### config.mk
export PLATFORM = ihp-sg13g2
export DESIGN_NAME = muldiv_unit
export DESIGN_NICKNAME = d
export VERILOG_FILES = /design/src/rtl/muldiv_pkg.sv /design/src/rtl/muldiv_unit_cond_negate.sv /design/src/rtl/muldiv_unit.sv
export SDC_FILE = /design/constraint.sdc
export NUM_CORES = 1
export LEC_CHECK = 0
export BUFFER_PORTS_ARGS = -buffer_cell sg13g2_buf_4
export CAP_MARGIN = 40
export CORE_AREA = 18 18 253 256
export DETAILED_ROUTE_END_ITERATION = 6
export DIE_AREA = 0 0 271 274
export PLACE_DENSITY_LB_ADDON = 0.05
export SLEW_MARGIN = 10
export SYNTH_ARGS = -nofsm -noshare
export SYNTH_HDL_FRONTEND = slang
export SYNTH_SLANG_ARGS = --single-unit
### constraint.sdc
create_clock -name clk -period 6.4 [get_ports clk]
set_input_delay 0.64 -clock clk [delete_from_list [all_inputs] [get_ports clk]]
set_output_delay 0.64 -clock clk [all_outputs]
set_load 0.01 [all_outputs]
### src/rtl/muldiv_pkg.sv
// Shared encodings for the iterative multiply/divide unit.
package muldiv_pkg;

  localparam int unsigned DEF_WIDTH = 32;

  localparam logic OP_MUL = 1'b0;
  localparam logic OP_DIV = 1'b1;

  typedef enum logic [1:0] {
    IDLE = 2'd0,
    RUN  = 2'd1,
    FIX  = 2'd2
  } state_t;

endpackage

### src/rtl/muldiv_unit_cond_negate.sv
// Conditional two's-complement negation: y = neg ? -x : x.
module cond_negate #(
  parameter int unsigned WIDTH = 32
) (
  input  logic [WIDTH-1:0] x,
  input  logic             neg,
  output logic [WIDTH-1:0] y
);

  assign y = neg ? (~x + WIDTH'(1)) : x;

endmodule

### src/rtl/muldiv_unit.sv
// Iterative radix-2 multiply / restoring divide with HI/LO result registers.
module muldiv_unit
  import muldiv_pkg::*;
#(
  parameter int unsigned WIDTH = DEF_WIDTH,
  parameter int unsigned CNT_W = 6
) (
  input  logic             clk,
  input  logic             reset,
  input  logic             start,
  input  logic             op,
  input  logic             is_signed,
  input  logic [WIDTH-1:0] srca,
  input  logic [WIDTH-1:0] srcb,
  input  logic             cancel,
  input  logic             hi_we,
  input  logic             lo_we,
  input  logic [WIDTH-1:0] wdata,
  output logic             busy,
  output logic             done,
  output logic [WIDTH-1:0] hi,
  output logic [WIDTH-1:0] lo
);

  localparam int unsigned W2 = 2 * WIDTH;

  state_t state, state_n;
  logic   load, step, commit;

  logic [WIDTH-1:0] a_mag, b_mag;
  logic             sign_a, sign_b, op_r, dz_r;
  logic [W2-1:0]    acc;
  logic [CNT_W-1:0] cnt;

  logic             in_sign_a, in_sign_b;
  logic [WIDTH-1:0] srca_mag, srcb_mag;

  assign in_sign_a = is_signed & srca[WIDTH-1];
  assign in_sign_b = is_signed & srcb[WIDTH-1];

  cond_negate #(.WIDTH(WIDTH)) u_mag_a (.x(srca), .neg(in_sign_a), .y(srca_mag));
  cond_negate #(.WIDTH(WIDTH)) u_mag_b (.x(srcb), .neg(in_sign_b), .y(srcb_mag));

  // One iteration: shift-add for multiply, trial subtract for divide
  logic [WIDTH:0]  mul_sum, rem_sh, div_diff;
  logic [W2-1:0]   acc_step;

  assign mul_sum  = {1'b0, acc[W2-1:WIDTH]} + {1'b0, (acc[0] ? a_mag : '0)};
  assign rem_sh   = acc[W2-1:WIDTH-1];
  assign div_diff = rem_sh - {1'b0, b_mag};

  always_comb begin
    acc_step = acc;
    if (op_r == OP_MUL)
      acc_step = {mul_sum, acc[WIDTH-1:1]};
    else if (div_diff[WIDTH])
      acc_step = {rem_sh[WIDTH-1:0], acc[WIDTH-2:0], 1'b0};
    else
      acc_step = {div_diff[WIDTH-1:0], acc[WIDTH-2:0], 1'b1};
  end

  // Sign correction; a zero-divisor remainder equals |srca| so this restores srca
  logic [W2-1:0]    prod_fix;
  logic [WIDTH-1:0] quo_fix, rem_fix;

  cond_negate #(.WIDTH(W2))    u_fix_p (.x(acc), .neg(sign_a ^ sign_b), .y(prod_fix));
  cond_negate #(.WIDTH(WIDTH)) u_fix_q (.x(acc[WIDTH-1:0]), .neg(sign_a ^ sign_b), .y(quo_fix));
  cond_negate #(.WIDTH(WIDTH)) u_fix_r (.x(acc[W2-1:WIDTH]), .neg(sign_a), .y(rem_fix));

  always_ff @(posedge clk or posedge reset) begin
    if (reset) state <= IDLE;
    else       state <= state_n;
  end

  always_comb begin
    state_n = state;
    load    = 1'b0;
    step    = 1'b0;
    commit  = 1'b0;
    case (state)
      IDLE: begin
        if (start && !cancel) begin
          load    = 1'b1;
          state_n = RUN;
        end
      end
      RUN: begin
        if (cancel) begin
          state_n = IDLE;
        end else begin
          step = 1'b1;
          if (cnt == CNT_W'(WIDTH - 1)) state_n = FIX;
        end
      end
      FIX: begin
        commit  = !cancel;
        state_n = IDLE;
      end
      default: state_n = IDLE;
    endcase
  end

  always_ff @(posedge clk or posedge reset) begin
    if (reset) begin
      a_mag  <= '0;
      b_mag  <= '0;
      sign_a <= 1'b0;
      sign_b <= 1'b0;
      op_r   <= 1'b0;
      dz_r   <= 1'b0;
      acc    <= '0;
      cnt    <= '0;
    end else if (load) begin
      a_mag  <= srca_mag;
      b_mag  <= srcb_mag;
      sign_a <= in_sign_a;
      sign_b <= in_sign_b;
      op_r   <= op;
      dz_r   <= (srcb == '0);
      acc    <= (op == OP_MUL) ? {{WIDTH{1'b0}}, srcb_mag} : {{WIDTH{1'b0}}, srca_mag};
      cnt    <= '0;
    end else if (step) begin
      acc <= acc_step;
      cnt <= cnt + CNT_W'(1);
    end
  end

  // HI/LO: direct writes only while idle, otherwise the committed result
  always_ff @(posedge clk or posedge reset) begin
    if (reset) begin
      hi   <= '0;
      lo   <= '0;
      done <= 1'b0;
      busy <= 1'b0;
    end else begin
      done <= commit;
      busy <= (state_n != IDLE);
      if (state == IDLE) begin
        if (hi_we) hi <= wdata;
        if (lo_we) lo <= wdata;
      end else if (commit) begin
        if (op_r == OP_MUL) begin
          hi <= prod_fix[W2-1:WIDTH];
          lo <= prod_fix[WIDTH-1:0];
        end else begin
          hi <= rem_fix;
          lo <= dz_r ? '1 : quo_fix;
        end
      end
    end
  end

endmodule

==> results of run 1 <==
[per-layer routing]
layer / wire length (µm) / global-route usage, % / part of all wire [%]
Metal5: 67 / 0 / 0.091
Metal3: 36000 / 22.05 / 49
Metal4: 3315 / 0.2557 / 4.5
Metal2: 34170 / 28.78 / 46
[layout by cell type (no fill, tap or decap), drive strengths merged]
| cell type | n |
|---|---|
| nand3 | 46 |
| a22oi | 93 |
| a221oi | 50 |
| dfrbpq | 206 |
| or3 | 3 |
| o21ai | 260 |
| buf | 401 |
| and3 | 16 |
| or2 | 18 |
| nor3 | 53 |
| nand3b | 12 |
| and2 | 38 |
| mux2 | 59 |
| a21oi | 155 |
| nor2 | 180 |
| nand4 | 24 |
| xor2 | 65 |
| nor4 | 24 |
| nand2b | 44 |
| nor2b | 15 |
| a21o | 45 |
| nand2 | 245 |
| and4 | 2 |
| or4 | 6 |
| xnor2 | 175 |
| inv | 126 |
[power groups by stage]
stage	Clock, µW	Combinational, µW	Sequential [µW]
2_1_floorplan	0	1890	2320
3_3_place_gp	0	2340	2500
3_5_place_dp	0	2370	2510
4_1_cts	1080	2390	2490
5_1_grt	1130	2650	2540
6_report	1080	2420	2500
[Yosys cell counts]
| library cell | number |
|---|---|
| a21o_1 | 45 |
| a21oi_1 | 151 |
| a21oi_2 | 4 |
| a221oi_1 | 50 |
| a22oi_1 | 93 |
| and2_1 | 38 |
| and3_1 | 15 |
| and3_2 | 1 |
| and4_1 | 2 |
| buf_1 | 217 |
| buf_16 | 1 |
| buf_2 | 34 |
| buf_4 | 15 |
| buf_8 | 3 |
| dfrbpq_1 | 206 |
| inv_1 | 121 |
| inv_2 | 4 |
| mux2_1 | 57 |
| mux2_2 | 2 |
| nand2_1 | 243 |
| nand2_2 | 2 |
| nand2b_1 | 42 |
| nand2b_2 | 2 |
| nand3_1 | 46 |
| nand3b_1 | 12 |
| nand4_1 | 24 |
| nor2_1 | 175 |
| nor2_2 | 5 |
| nor2b_1 | 14 |
| nor2b_2 | 1 |
| nor3_1 | 49 |
| nor3_2 | 4 |
| nor4_1 | 15 |
| nor4_2 | 9 |
| o21ai_1 | 260 |
| or2_1 | 17 |
| or2_2 | 1 |
| or3_1 | 3 |
| or4_1 | 6 |
| xnor2_1 | 175 |
| xor2_1 | 65 |
[critical path, stage by stage, from the launching register on]
cell	delay, ps
dfrbpq_1	250
buf_1	210
nand2b_1	120
nand4_1	210
nor2_1	120
nand4_1	210
nor2b_1	100
a22oi_1	120
nand4_1	80
nand3_1	240
o21ai_1	160
nand4_1	140
nand4_1	100
xor2_1	250
buf_1	190
buf_1	180
buf_1	240
nand2_1	120
xnor2_1	120
o21ai_1	100
[layout make-up]
cell class / instances / area (µm²)
flip-flops and latches: 206 / 10090
fillers: 3039 / 22060
clock inverters: 1 / 7.258
multi-input cells: 1628 / 16880
repair buffers: 368 / 3897
clock buffers: 33 / 1388
inverters: 125 / 687.7
[per-stage QoR]
stage                     hold WS [ps]  instances  utilization [%]  power (µW)
after detailed placement         279.9       2327            57.37        4880
after global placement           279.1       2327            57.37        4841
after CTS                        288.8       2361            59.90        5965
after global routing             301.7       2361            59.90        6320
final                            284.8       2361            59.90        5999
after floorplan                  256.9       2229                -        4216
[worst paths after layout]
| kind | start | end | slack [ps] |
|---|---|---|---|
| setup / recovery | acc[47]$_DFFE_PP0P_ | acc[40]$_DFFE_PP0P_ | 2990 |
| min in group asynchronous | reset | a_mag[22]$_DFFE_PP0P_ | 760 |
| setup reg to reg | acc[47]$_DFFE_PP0P_ | acc[40]$_DFFE_PP0P_ | 2990 |
| max in group asynchronous | reset | lo[8]$_DFFE_PP0P_ | 4220 |
| hold / removal | lo[10]$_DFFE_PP0P_ | lo[10]$_DFFE_PP0P_ | 280 |
| hold reg to reg | lo[10]$_DFFE_PP0P_ | lo[10]$_DFFE_PP0P_ | 280 |
[registers in the layout, indices dropped and copies added (netlist names)]
signal	flops
op_r	1
dz_r	1
a_mag	32
hi	32
busy	1
sign_b	1
sign_a	1
b_mag	32
cnt	6
lo	32
state	2
done	1
acc	64
[cells by family after synthesis]
family	Yosys count	share of synthesized area (%)
muxes	59	3.595
and+or+nand+nor	726	20.84
DFF	206	33.78
buffers and inverters	395	9.724
xor gates and xnor gates	240	11.66
AOI/OAI and AO/OA	603	20.40
==> summary.md, run 1 <==
| Metric | Value |
|---|---|
| Cell variety after synth | `41` |
| Initial Utilization | `a little over half` |
| Die X | `271 µm` |
| Gr ovfl total | `0` |
| Logic pwr share | `40.3%` |
| Inserted Clock Buffers | `31` |
| Total GRT Usage | `12.63%` |
| DRT Pass-1 Iters | `5` |
| Post-synthesis cell count | `2229` |
| Chip Height | `274 µm` |
| Sequential area share after synthesis | `33.78%` |
| Diode count | `0` |
| Max cap viols | `0` |
| Hold depth | `2` |
| Crit path capture type | `register` |
| Switching power | `approximately 2100 µW` |
| Largest net degree at the start of global routing | `9` |
| Syn. warnings | `1` |
| Internal power | `approximately 3900 µW` |
| Vias in the first global route | `15750` |
| Clk pwr share | `18.0%` |
| Avg WL per Cell | `31.15 µm` |
| Die area | `74250 µm²` |
| Ports | `170` |
| Max-fanout violation count | `0` |
| HPWL after detailed placement | `a little over 60 mm` |
| Post-CTS Resized | `0` |
| Crit path launch type | `register` |
| Worst Hold Class | `reg2reg` |
| Synth Net Count | `2333` |
| Worst slew pin tran | `a little under 600 ps` |
| CTS sink count | `between 200 and 250` |
| Tap cells | `0` |
| Antenna violations before repair | `0` |
| Core Footprint | `55010 µm²` |
| Vias | `roughly 16000` |
| Slew Viols, Final | `0` |
| CTS tree | `built` |
| Vias per cell | `6.734` |
| Root Buffer | `buf_8` |
| Maximum VDD drop | `5.453 mV` |
| Row cnt | `62` |
| Fin area | `32950 µm²` |
| Antenna-violating nets left | `0` |
| Cell taking the most area after synthesis | `dfrbpq_1` |
| Fmax achieved | `just under 0.3 GHz` |
| Final Skew | `12.44 ps` |
| Switching Fraction | `35.37%` |
| H-tree depth | `2` |
| Global-route wire length before repair | `around 110 mm` |
| Post-Synthesis Cell Area | `29880 µm²` |
| Final Hold Viols | `0` |
| Setup TNS | `0 ps` |
| Rel. slew slack | `76.58%` |
| Post-synth top area share | `33.78%` |
| Port Buffers | `approximately 170` |
| Worst-path clk slew | `30 ps` |
| Worst EP arrival | `3580 ps` |
| Placed cell area | `31560 µm²` |
| Min Tclk post-route | `3411 ps` |
| Final Cycle Share | `53.30%` |
| CP required | `between 6000 and 7000 ps` |
| Critical-path maximum fanout | `8` |
| Syn Area/Cell | `13.40 µm²` |
| Hold bufs inserted after CTS | `0` |
| P_leak | `1.559 µW` |
| DRC | `0` |
| Sequential power share | `41.6%` |
| Max clock buf depth | `3` |
| WS Path Type | `reg2reg` |
| Layout area overhead | `10.29%` |
| Clock latency on the worst-skew pair | `between 300 and 400 ps` |
| RSZ-0062 raised after global routing | `false` |
| Status | `finished, final reports clean` |
| Dpl ws | `2973 ps` |
| Post-CTS Setup Bufs | `0` |
| Setup WS post-layout | `between 2000 and 3000 ps` |
| Final nets | `2464` |
| GP Congestion | `0.5051` |
| # setup viols final | `0` |
| Cells on worst reg2reg path | `19` |
| WL final | `roughly 74 mm` |
| PwrDens | `between 150 and 200 nW/µm²` |
| Initial detailed-routing violation count | `1220` |
| Synth top area cells | `dfrbpq_1 (34%), xnor2_1 (8.5%), o21ai_1 (7.9%)` |
| #FFs+latches synth | `a little over 200` |
| Layout cell share with drive strength beyond 1 | `10.08%` |
(Power assumes the default switching activity.)
==> run 2, diff against run 1 <==
ABC_AREA = 1   (was default)
CORE_AREA = 18 18 243 246   (was 18 18 253 256)
DIE_AREA = 0 0 261 264   (was 0 0 271 274)
clock period = 2.84 ns   (was 6.4 ns; I/O delays follow)
==> run 2 against run 1 <==
  * The flow now finishes with violations (negative setup slack)
  * Power rose to 2.9 times the previous value
  * Fmax down 20%
  * Design area increased by 23%
  * Sequential share of layout area fell by 5.8 points
  * Core utilization up 20 points
  * Area after synthesis decreased by 7.7%
  * Combinational power grew to 4.0 times the previous value
  * Die area decreased by 7.2%
  * Hold slack got worse by 110 ps
  * Setup slack worse by 4400 ps
  * Synthesized cell count grew 1.8%
  * First-iteration DRC count grew to 2.5 times the previous value
  * Critical endpoint is now lo[25]$_DFFE_PP0P_
  * Largest cell class unchanged
  * Largest power group is now combinational cells
==> summary.md, run 2 <==
| Metric | Value |
|---|---|
| # fillers | `2004` |
| Top_reg_cell synth | `dfrbpq_1` |
| Worst slew pin tran | `602.5 ps` |
| Layout cell share with drive strength beyond 1 | `14.96%` |
| Inserted Clock Buffers | `31` |
| Initial detailed-routing violation count | `3078` |
| Clk pwr share | `14.3%` |
| WS Path Type | `reg2reg` |
| Post-synthesis cell count | `2269` |
| Antenna violations before repair | `0` |
| R2r startpoint | `acc[1]$_DFFE_PP0P_` |
| Critical-path maximum fanout | `2` |
| Vias | `24140` |
| Top cells by count, synth | `nand2_1 (358), inv_1 (279), a21oi_1 (249)` |
| Fmax achieved | `0.2355 GHz` |
| Diode count | `0` |
| Synth top area cells | `dfrbpq_1 (37%), nand2_1 (9.4%), a21oi_1 (8.2%)` |
| Final nets | `3652` |
| Layout area overhead | `47.36%` |
| Global-route wire length before repair | `153.0 mm` |
| Final Skew | `23.07 ps` |
| Maximum VDD drop | `19.24 mV` |
| Ports | `170` |
| Worst Hold Class | `in2reg` |
| Gr ovfl total | `0` |
| Syn. warnings | `1` |
| Final Hold Viols | `0` |
| Max-fanout violation count | `0` |
| Total GRT Usage | `19.54%` |
| Antenna-violating nets left | `0` |
| P_leak | `~1 µW` |
| Worst-path clk slew | `30 ps` |
| Post-Synthesis Cell Area | `between 20000 and 30000 µm²` |
| DRT Pass-1 Iters | `5` |
| Sequential area share after synthesis | `36.61%` |
| Crit path capture type | `register` |
| Max clock buf depth | `3` |
| Cell variety after synth | `33` |
| Logic pwr share | `between 50 and 60%` |
| Hold Path End | `a_mag[31]$_DFFE_PP0P_` |
| Syn Area/Cell | `~12 µm²` |
| Chip Height | `264 µm` |
| Core Footprint | `50950 µm²` |
| Footprint of the multi-input gates | `about 15000 µm²` |
| Row cnt | `60` |
| Root Buffer | `buf_8` |
| Util after Layout | `79.75%` |
| Port Buffers | `roughly 170` |
| DRC | `0` |
| Failing checks | `negative setup slack` |
| Initial Utilization | `54.12%` |
| Tap cells | `0` |
| RSZ-0062 raised after global routing | `true` |
| Most frequent cell after synthesis | `nand2_1` |
| Sequential power share | `31.3%` |
| Worst EP arrival | `4440 ps` |
| H-tree depth | `2` |
| Largest net degree at the start of global routing | `9` |
| Commonest cells after routing, fill and taps aside | `buf_1 (1168), nand2_1 (268), inv_1 (258)` |
| Worst r2r dst | `lo[25]$_DFFE_PP0P_` |
| Internal power | `10560 µW` |
| Most common cell after layout, fill and taps aside | `buf_1` |
| Die X | `261 µm` |
| CP max stage delay | `roughly 200 ps` |
| Post-synth top area share | `36.61%` |
| Setup WS post-layout | `-1405 ps` |
| # setup viols final | `109` |
| Most used cell along the critical path | `buf_1` |
| Max reg flops | `64` |
| Final Cycle Share | `149.5%` |
| Vias per cell | `6.802` |
| Slew Viols, Final | `0` |
| Rel. slew slack | `around three quarters` |
| Crit path launch type | `register` |
| CP required | `3030 ps` |
| Switching power | `between 7000 and 8000 µW` |
| Max cap viols | `0` |
| Cell taking the most area after synthesis | `dfrbpq_1` |
| WL final | `approximately 120 mm` |
| HPWL after detailed placement | `between 60 and 70 mm` |
| Hold_sp | `srca[31]` |
| Total power | `17670 µW` |
| PwrDens | `roughly 430 nW/µm²` |
| Sequential cell area | `approximately 10000 µm²` |
| Avg WL per Cell | `32.66 µm` |
| Hold WS | `approximately 170 ps` |
| Vias in the first global route | `20670` |
| Clock latency on the worst-skew pair | `330 ps` |
| CTS tree | `built` |
| Synth Net Count | `2373` |
| Switching Fraction | `40.25%` |
| #FFs+latches synth | `206` |
| Cells on worst reg2reg path | `between 40 and 50` |
| GP Congestion | `0.5718` |
| Min Tclk post-route | `4245 ps` |
| FF-to-FF setup slack | `-1410 ps` |
| Most flops, register | `acc` |
| Setup TNS | `-92820 ps` |
| Status | `finished, violations left` |
| Hold depth | `3` |
| CTS sink count | `206` |
| Crit path max-delay cell type | `dfrbpq_2` |
| Die area | `between 60000 and 70000 µm²` |
==> run 2: cell types whose count changed after synthesis, sizes merged, moves of 54 or more <==
cell   before  now
buf       270  158
nand2     245  369
xnor2     175   67
a21oi     155  254
nand3      46  109
mux2       59    5
inv       125  290
==> run 2: cells by family (layout without fill, tap and decap cells) <==
logic type             Yosys count  count (layout)  share of synthesized area [%]
AO/OA/AOI/OAI                  649             649                          22.50
XOR/XNOR                        85              85                          4.476
flip-flops                     206             206                          36.61
multiplexers                     5               5                         0.3291
buffers and inverters          448            1728                          10.36
AND/OR/NAND/NOR                876             876                          25.73
==> run 2: power groups by stage <==
stage	Sequential (µW)	Combinational [µW]	Clock, µW
floorplan	5200	3950	0
global placement	5440	5960	0
detailed placement	5450	6090	0
CTS	5440	7750	2430
global route	5570	10100	2590
finish	5530	9610	2530
==> run 2: how the worst max path moves through the flow <==
stage	startpoint	to	slack (ps)	cells after the start
4_1_cts	acc[0]$_DFFE_PP0P_	acc[63]$_DFFE_PP0P_	-450	39
5_1_grt	acc[1]$_DFFE_PP0P_	hi[30]$_DFFE_PP0P_	-1500	43
3_3_place_gp	srcb[0]	acc[31]$_DFFE_PP0P_	-480	38
6_report	acc[1]$_DFFE_PP0P_	lo[25]$_DFFE_PP0P_	-1410	46
3_5_place_dp	acc[0]$_DFFE_PP0P_	acc[63]$_DFFE_PP0P_	-580	39
2_1_floorplan	acc[0]$_DFFE_PP0P_	hi[30]$_DFFE_PP0P_	-460	44
==> run 2: timing repair <==
item                       4_1_cts  5_1_grt
resized for setup               87      173
setup endpoints to repair       82       98
pin swaps                       54      118
setup buffers                  588      262
hold buffers                     0        0
==> run 2: metal layers <==
layer	wire length (µm)	global-route usage, %	part of all wire, %
Metal2	44600	46.12	38
Metal3	44080	27.45	38
Metal4	25830	7.323	22
Metal5	1392	0.2981	1.2
==> run 2: critical path: cells and delay by family (launching register included) <==
kind | cells | cell delay [ps]
DFF | 1 | 200
and+or+nand+nor | 23 | 2290
AOI/OAI and AO/OA | 2 | 170
buffers and inverters | 21 | 1460
==> run 2: area by class of cell <==
| cell class | count | area share, % |
|---|---|---|
| sequential | 206 | 24.87 |
| multi-input combinational | 1615 | 37.91 |
| timing repair buffer | 1404 | 29.63 |
| clock buffer | 33 | 3.416 |
| clock inverter | 1 | 0.01786 |
| inverter | 290 | 4.153 |
==> run 2: stage by stage <==
| stage | setup slack (ps) | instance area, µm² | instances |
|---|---|---|---|
| after global routing | -1498 | 40630 | 3549 |
| after detailed placement | -584.1 | 32900 | 2805 |
| after global placement | -478.7 | 32900 | 2805 |
| after CTS | -447.1 | 38640 | 3384 |
| after floorplan | -462.1 | 27820 | 2269 |
| final | -1405 | 40630 | 3549 |
==> run 3, diff against run 2 <==
CORE_AREA = 18 18 254 257   (was 18 18 243 246)
DIE_AREA = 0 0 272 275   (was 0 0 261 264)
==> run 3 against run 2 <==
  * The run still ends with negative setup slack unresolved
  * Critical endpoint is now acc[44]$_DFFE_PP0P_
  * Largest power group unchanged
  * Non-clock buffer count shrank 321
  * Combinational power shrank 18%
  * Cell count shrank 9.0%
  * Clock power shrank 3%
  * Count of clock-buffer cells in the layout is the same
  * Sequential cell count is the same
  * Hold slack gained 2.0 ps
  * First-iteration DRC count shrank 41%
  * Setup slack gained 380 ps
  * Core utilization shrank 11 points
  * Clock skew shrank 6.5 ps
==> summary.md, run 3 (synthesized netlist as in run 2, its figures left out) <==
| Metric | Value |
|---|---|
| Diode count | `0` |
| Die area | `between 70000 and 80000 µm²` |
| Most flops, register | `acc` |
| Most used cell along the critical path | `buf_1` |
| Worst Hold Class | `in2reg` |
| Chip Height | `275 µm` |
| Max-fanout violation count | `0` |
| Hold bufs inserted after CTS | `0` |
| Global-route wire length before repair | `roughly 140 mm` |
| Crit path max-delay cell type | `dfrbpq_2` |
| Rel. slew slack | `75.44%` |
| CTS tree | `built` |
| Crit path capture type | `register` |
| Dpl cells | `2820` |
| Layout area overhead | `38.54%` |
| P_leak | `1.315 µW` |
| Antenna-violating nets left | `0` |
| Antenna violations before repair | `0` |
| Layout cell share with drive strength beyond 1 | `16.26%` |
| Final nets | `around 3300` |
| Max clock buf depth | `3` |
| Setup WS post-layout | `-1029 ps` |
| Largest net degree at the start of global routing | `9` |
| Crit path launch type | `register` |
| Commonest cells after routing, fill and taps aside | `buf_1 (840), nand2_1 (283), inv_1 (257)` |
| Core Footprint | `approximately 55000 µm²` |
| Dpl ws | `-744.1 ps` |
| H-tree depth | `2` |
| Slew Viols, Final | `0` |
| Status | `finished, violations left` |
| Vias in the first global route | `19340` |
| CP required | `around 3000 ps` |
| Total GRT Usage | `between 10% and 20%` |
| Final Hold Viols | `0` |
| Initial detailed-routing violation count | `1803` |
| Avg WL per Cell | `around 30 µm` |
| Fmax achieved | `about 0.26 GHz` |
| Maximum VDD drop | `18.60 mV` |
| Clock latency on the worst-skew pair | `320 ps` |
| Fin area | `38200 µm²` |
| WS Path Type | `reg2reg` |
| Ports | `170` |
| CP max stage delay | `190 ps` |
| Util after Layout | `about 69%` |
| Min Tclk post-route | `about 3900 ps` |
| Failing checks | `negative setup slack` |
| Root Buffer | `buf_8` |
| Worst-path clk slew | `30 ps` |
| DRC | `0` |
| PwrDens | `414.1 nW/µm²` |
| Gr ovfl total | `0` |
| Critical-path maximum fanout | `7` |
| Tap cells | `0` |
| Die X | `around 270 µm` |
| Max reg flops | `between 60 and 70` |
| DRT Pass-1 Iters | `5` |
| HPWL after detailed placement | `around 73 mm` |
| Worst EP arrival | `4050 ps` |
| WL final | `96.58 mm` |
| Initial Utilization | `49.92%` |
| Non-filler cells, final | `between 3000 and 4000` |
| CTS sink count | `206` |
| RSZ-0062 raised after global routing | `true` |
| Worst slew pin tran | `around 620 ps` |
| Final Cycle Share | `136.2%` |
| Cells on worst reg2reg path | `46` |
| GP Congestion | `roughly 0.57` |
| Inserted Clock Buffers | `31` |
| Row cnt | `62` |
| Max cap viols | `0` |
| Vias per cell | `6.314` |
| Most common cell after layout, fill and taps aside | `buf_1` |
| Port Buffers | `169` |
| Final Skew | `~17 ps` |
| Placed cell area | `33070 µm²` |
| Vias | `20380` |
| Hold depth | `3` |
| # setup viols final | `93` |
[run 3: path summary, 6_finish.rpt]
check                              startpoint                    end  slack [ps]
max in group asynchronous               reset     lo[31]$_DFFE_PP0P_        1610
hold / removal                       srca[31]  a_mag[31]$_DFFE_PP0P_         170
hold reg to reg            cnt[5]$_DFFE_PP0P_     state[1]$_DFF_PP0_         280
setup / recovery           acc[0]$_DFFE_PP0P_    acc[44]$_DFFE_PP0P_       -1030
setup reg to reg           acc[0]$_DFFE_PP0P_    acc[44]$_DFFE_PP0P_       -1030
min in group asynchronous               reset  b_mag[15]$_DFFE_PP0P_         310
[run 3: layout make-up]
class                      instances  area, µm²
fill                            2835      17040
clock inverter                     1      7.258
timing repair buffer            1083       9633
inverter                         290       1671
multi-input combinational       1615      15400
sequential                       206      10100
clock buffer                      33       1388
[run 3: through the flow]
stage | power (µW) | TNS [ps] | hold WS, ps
6_report | 15820 | -48620 | 174.5
3_5_place_dp | 11680 | -43570 | 271.0
5_1_grt | 16610 | -70930 | 157.4
4_1_cts | 14890 | -29410 | 156.3
3_3_place_gp | 11530 | -34050 | 273.2
2_1_floorplan | 9149 | -10310 | 254.8
[run 3: critical path, delay by kind of cell, from the launching register on]
kind / cells / cell delay, ps
buffers and inverters: 27 / 1970
and+or+nand+nor: 16 / 1330
AOI/OAI and AO/OA: 3 / 240
DFF: 1 / 190
[run 3: timing repair]
item,4_1_cts,5_1_grt
resized for setup,70,149
setup buffers,419,122
endpoints found under the setup margin,89,101
pin swaps,52,88
[run 3: per-layer routing]
metal	vias up	track usage (%)	wire length, µm
Metal1	9565	-	-
Metal2	9397	38.81	43420
Metal3	1382	25.12	40770
Metal4	36	3.343	12050
Metal5	-	0.04167	340
[run 3: where the power goes]
group | internal, µW | switching [µW]
combinational | 3330 | 4580
clock | 1550 | 909
sequential | 4930 | 514
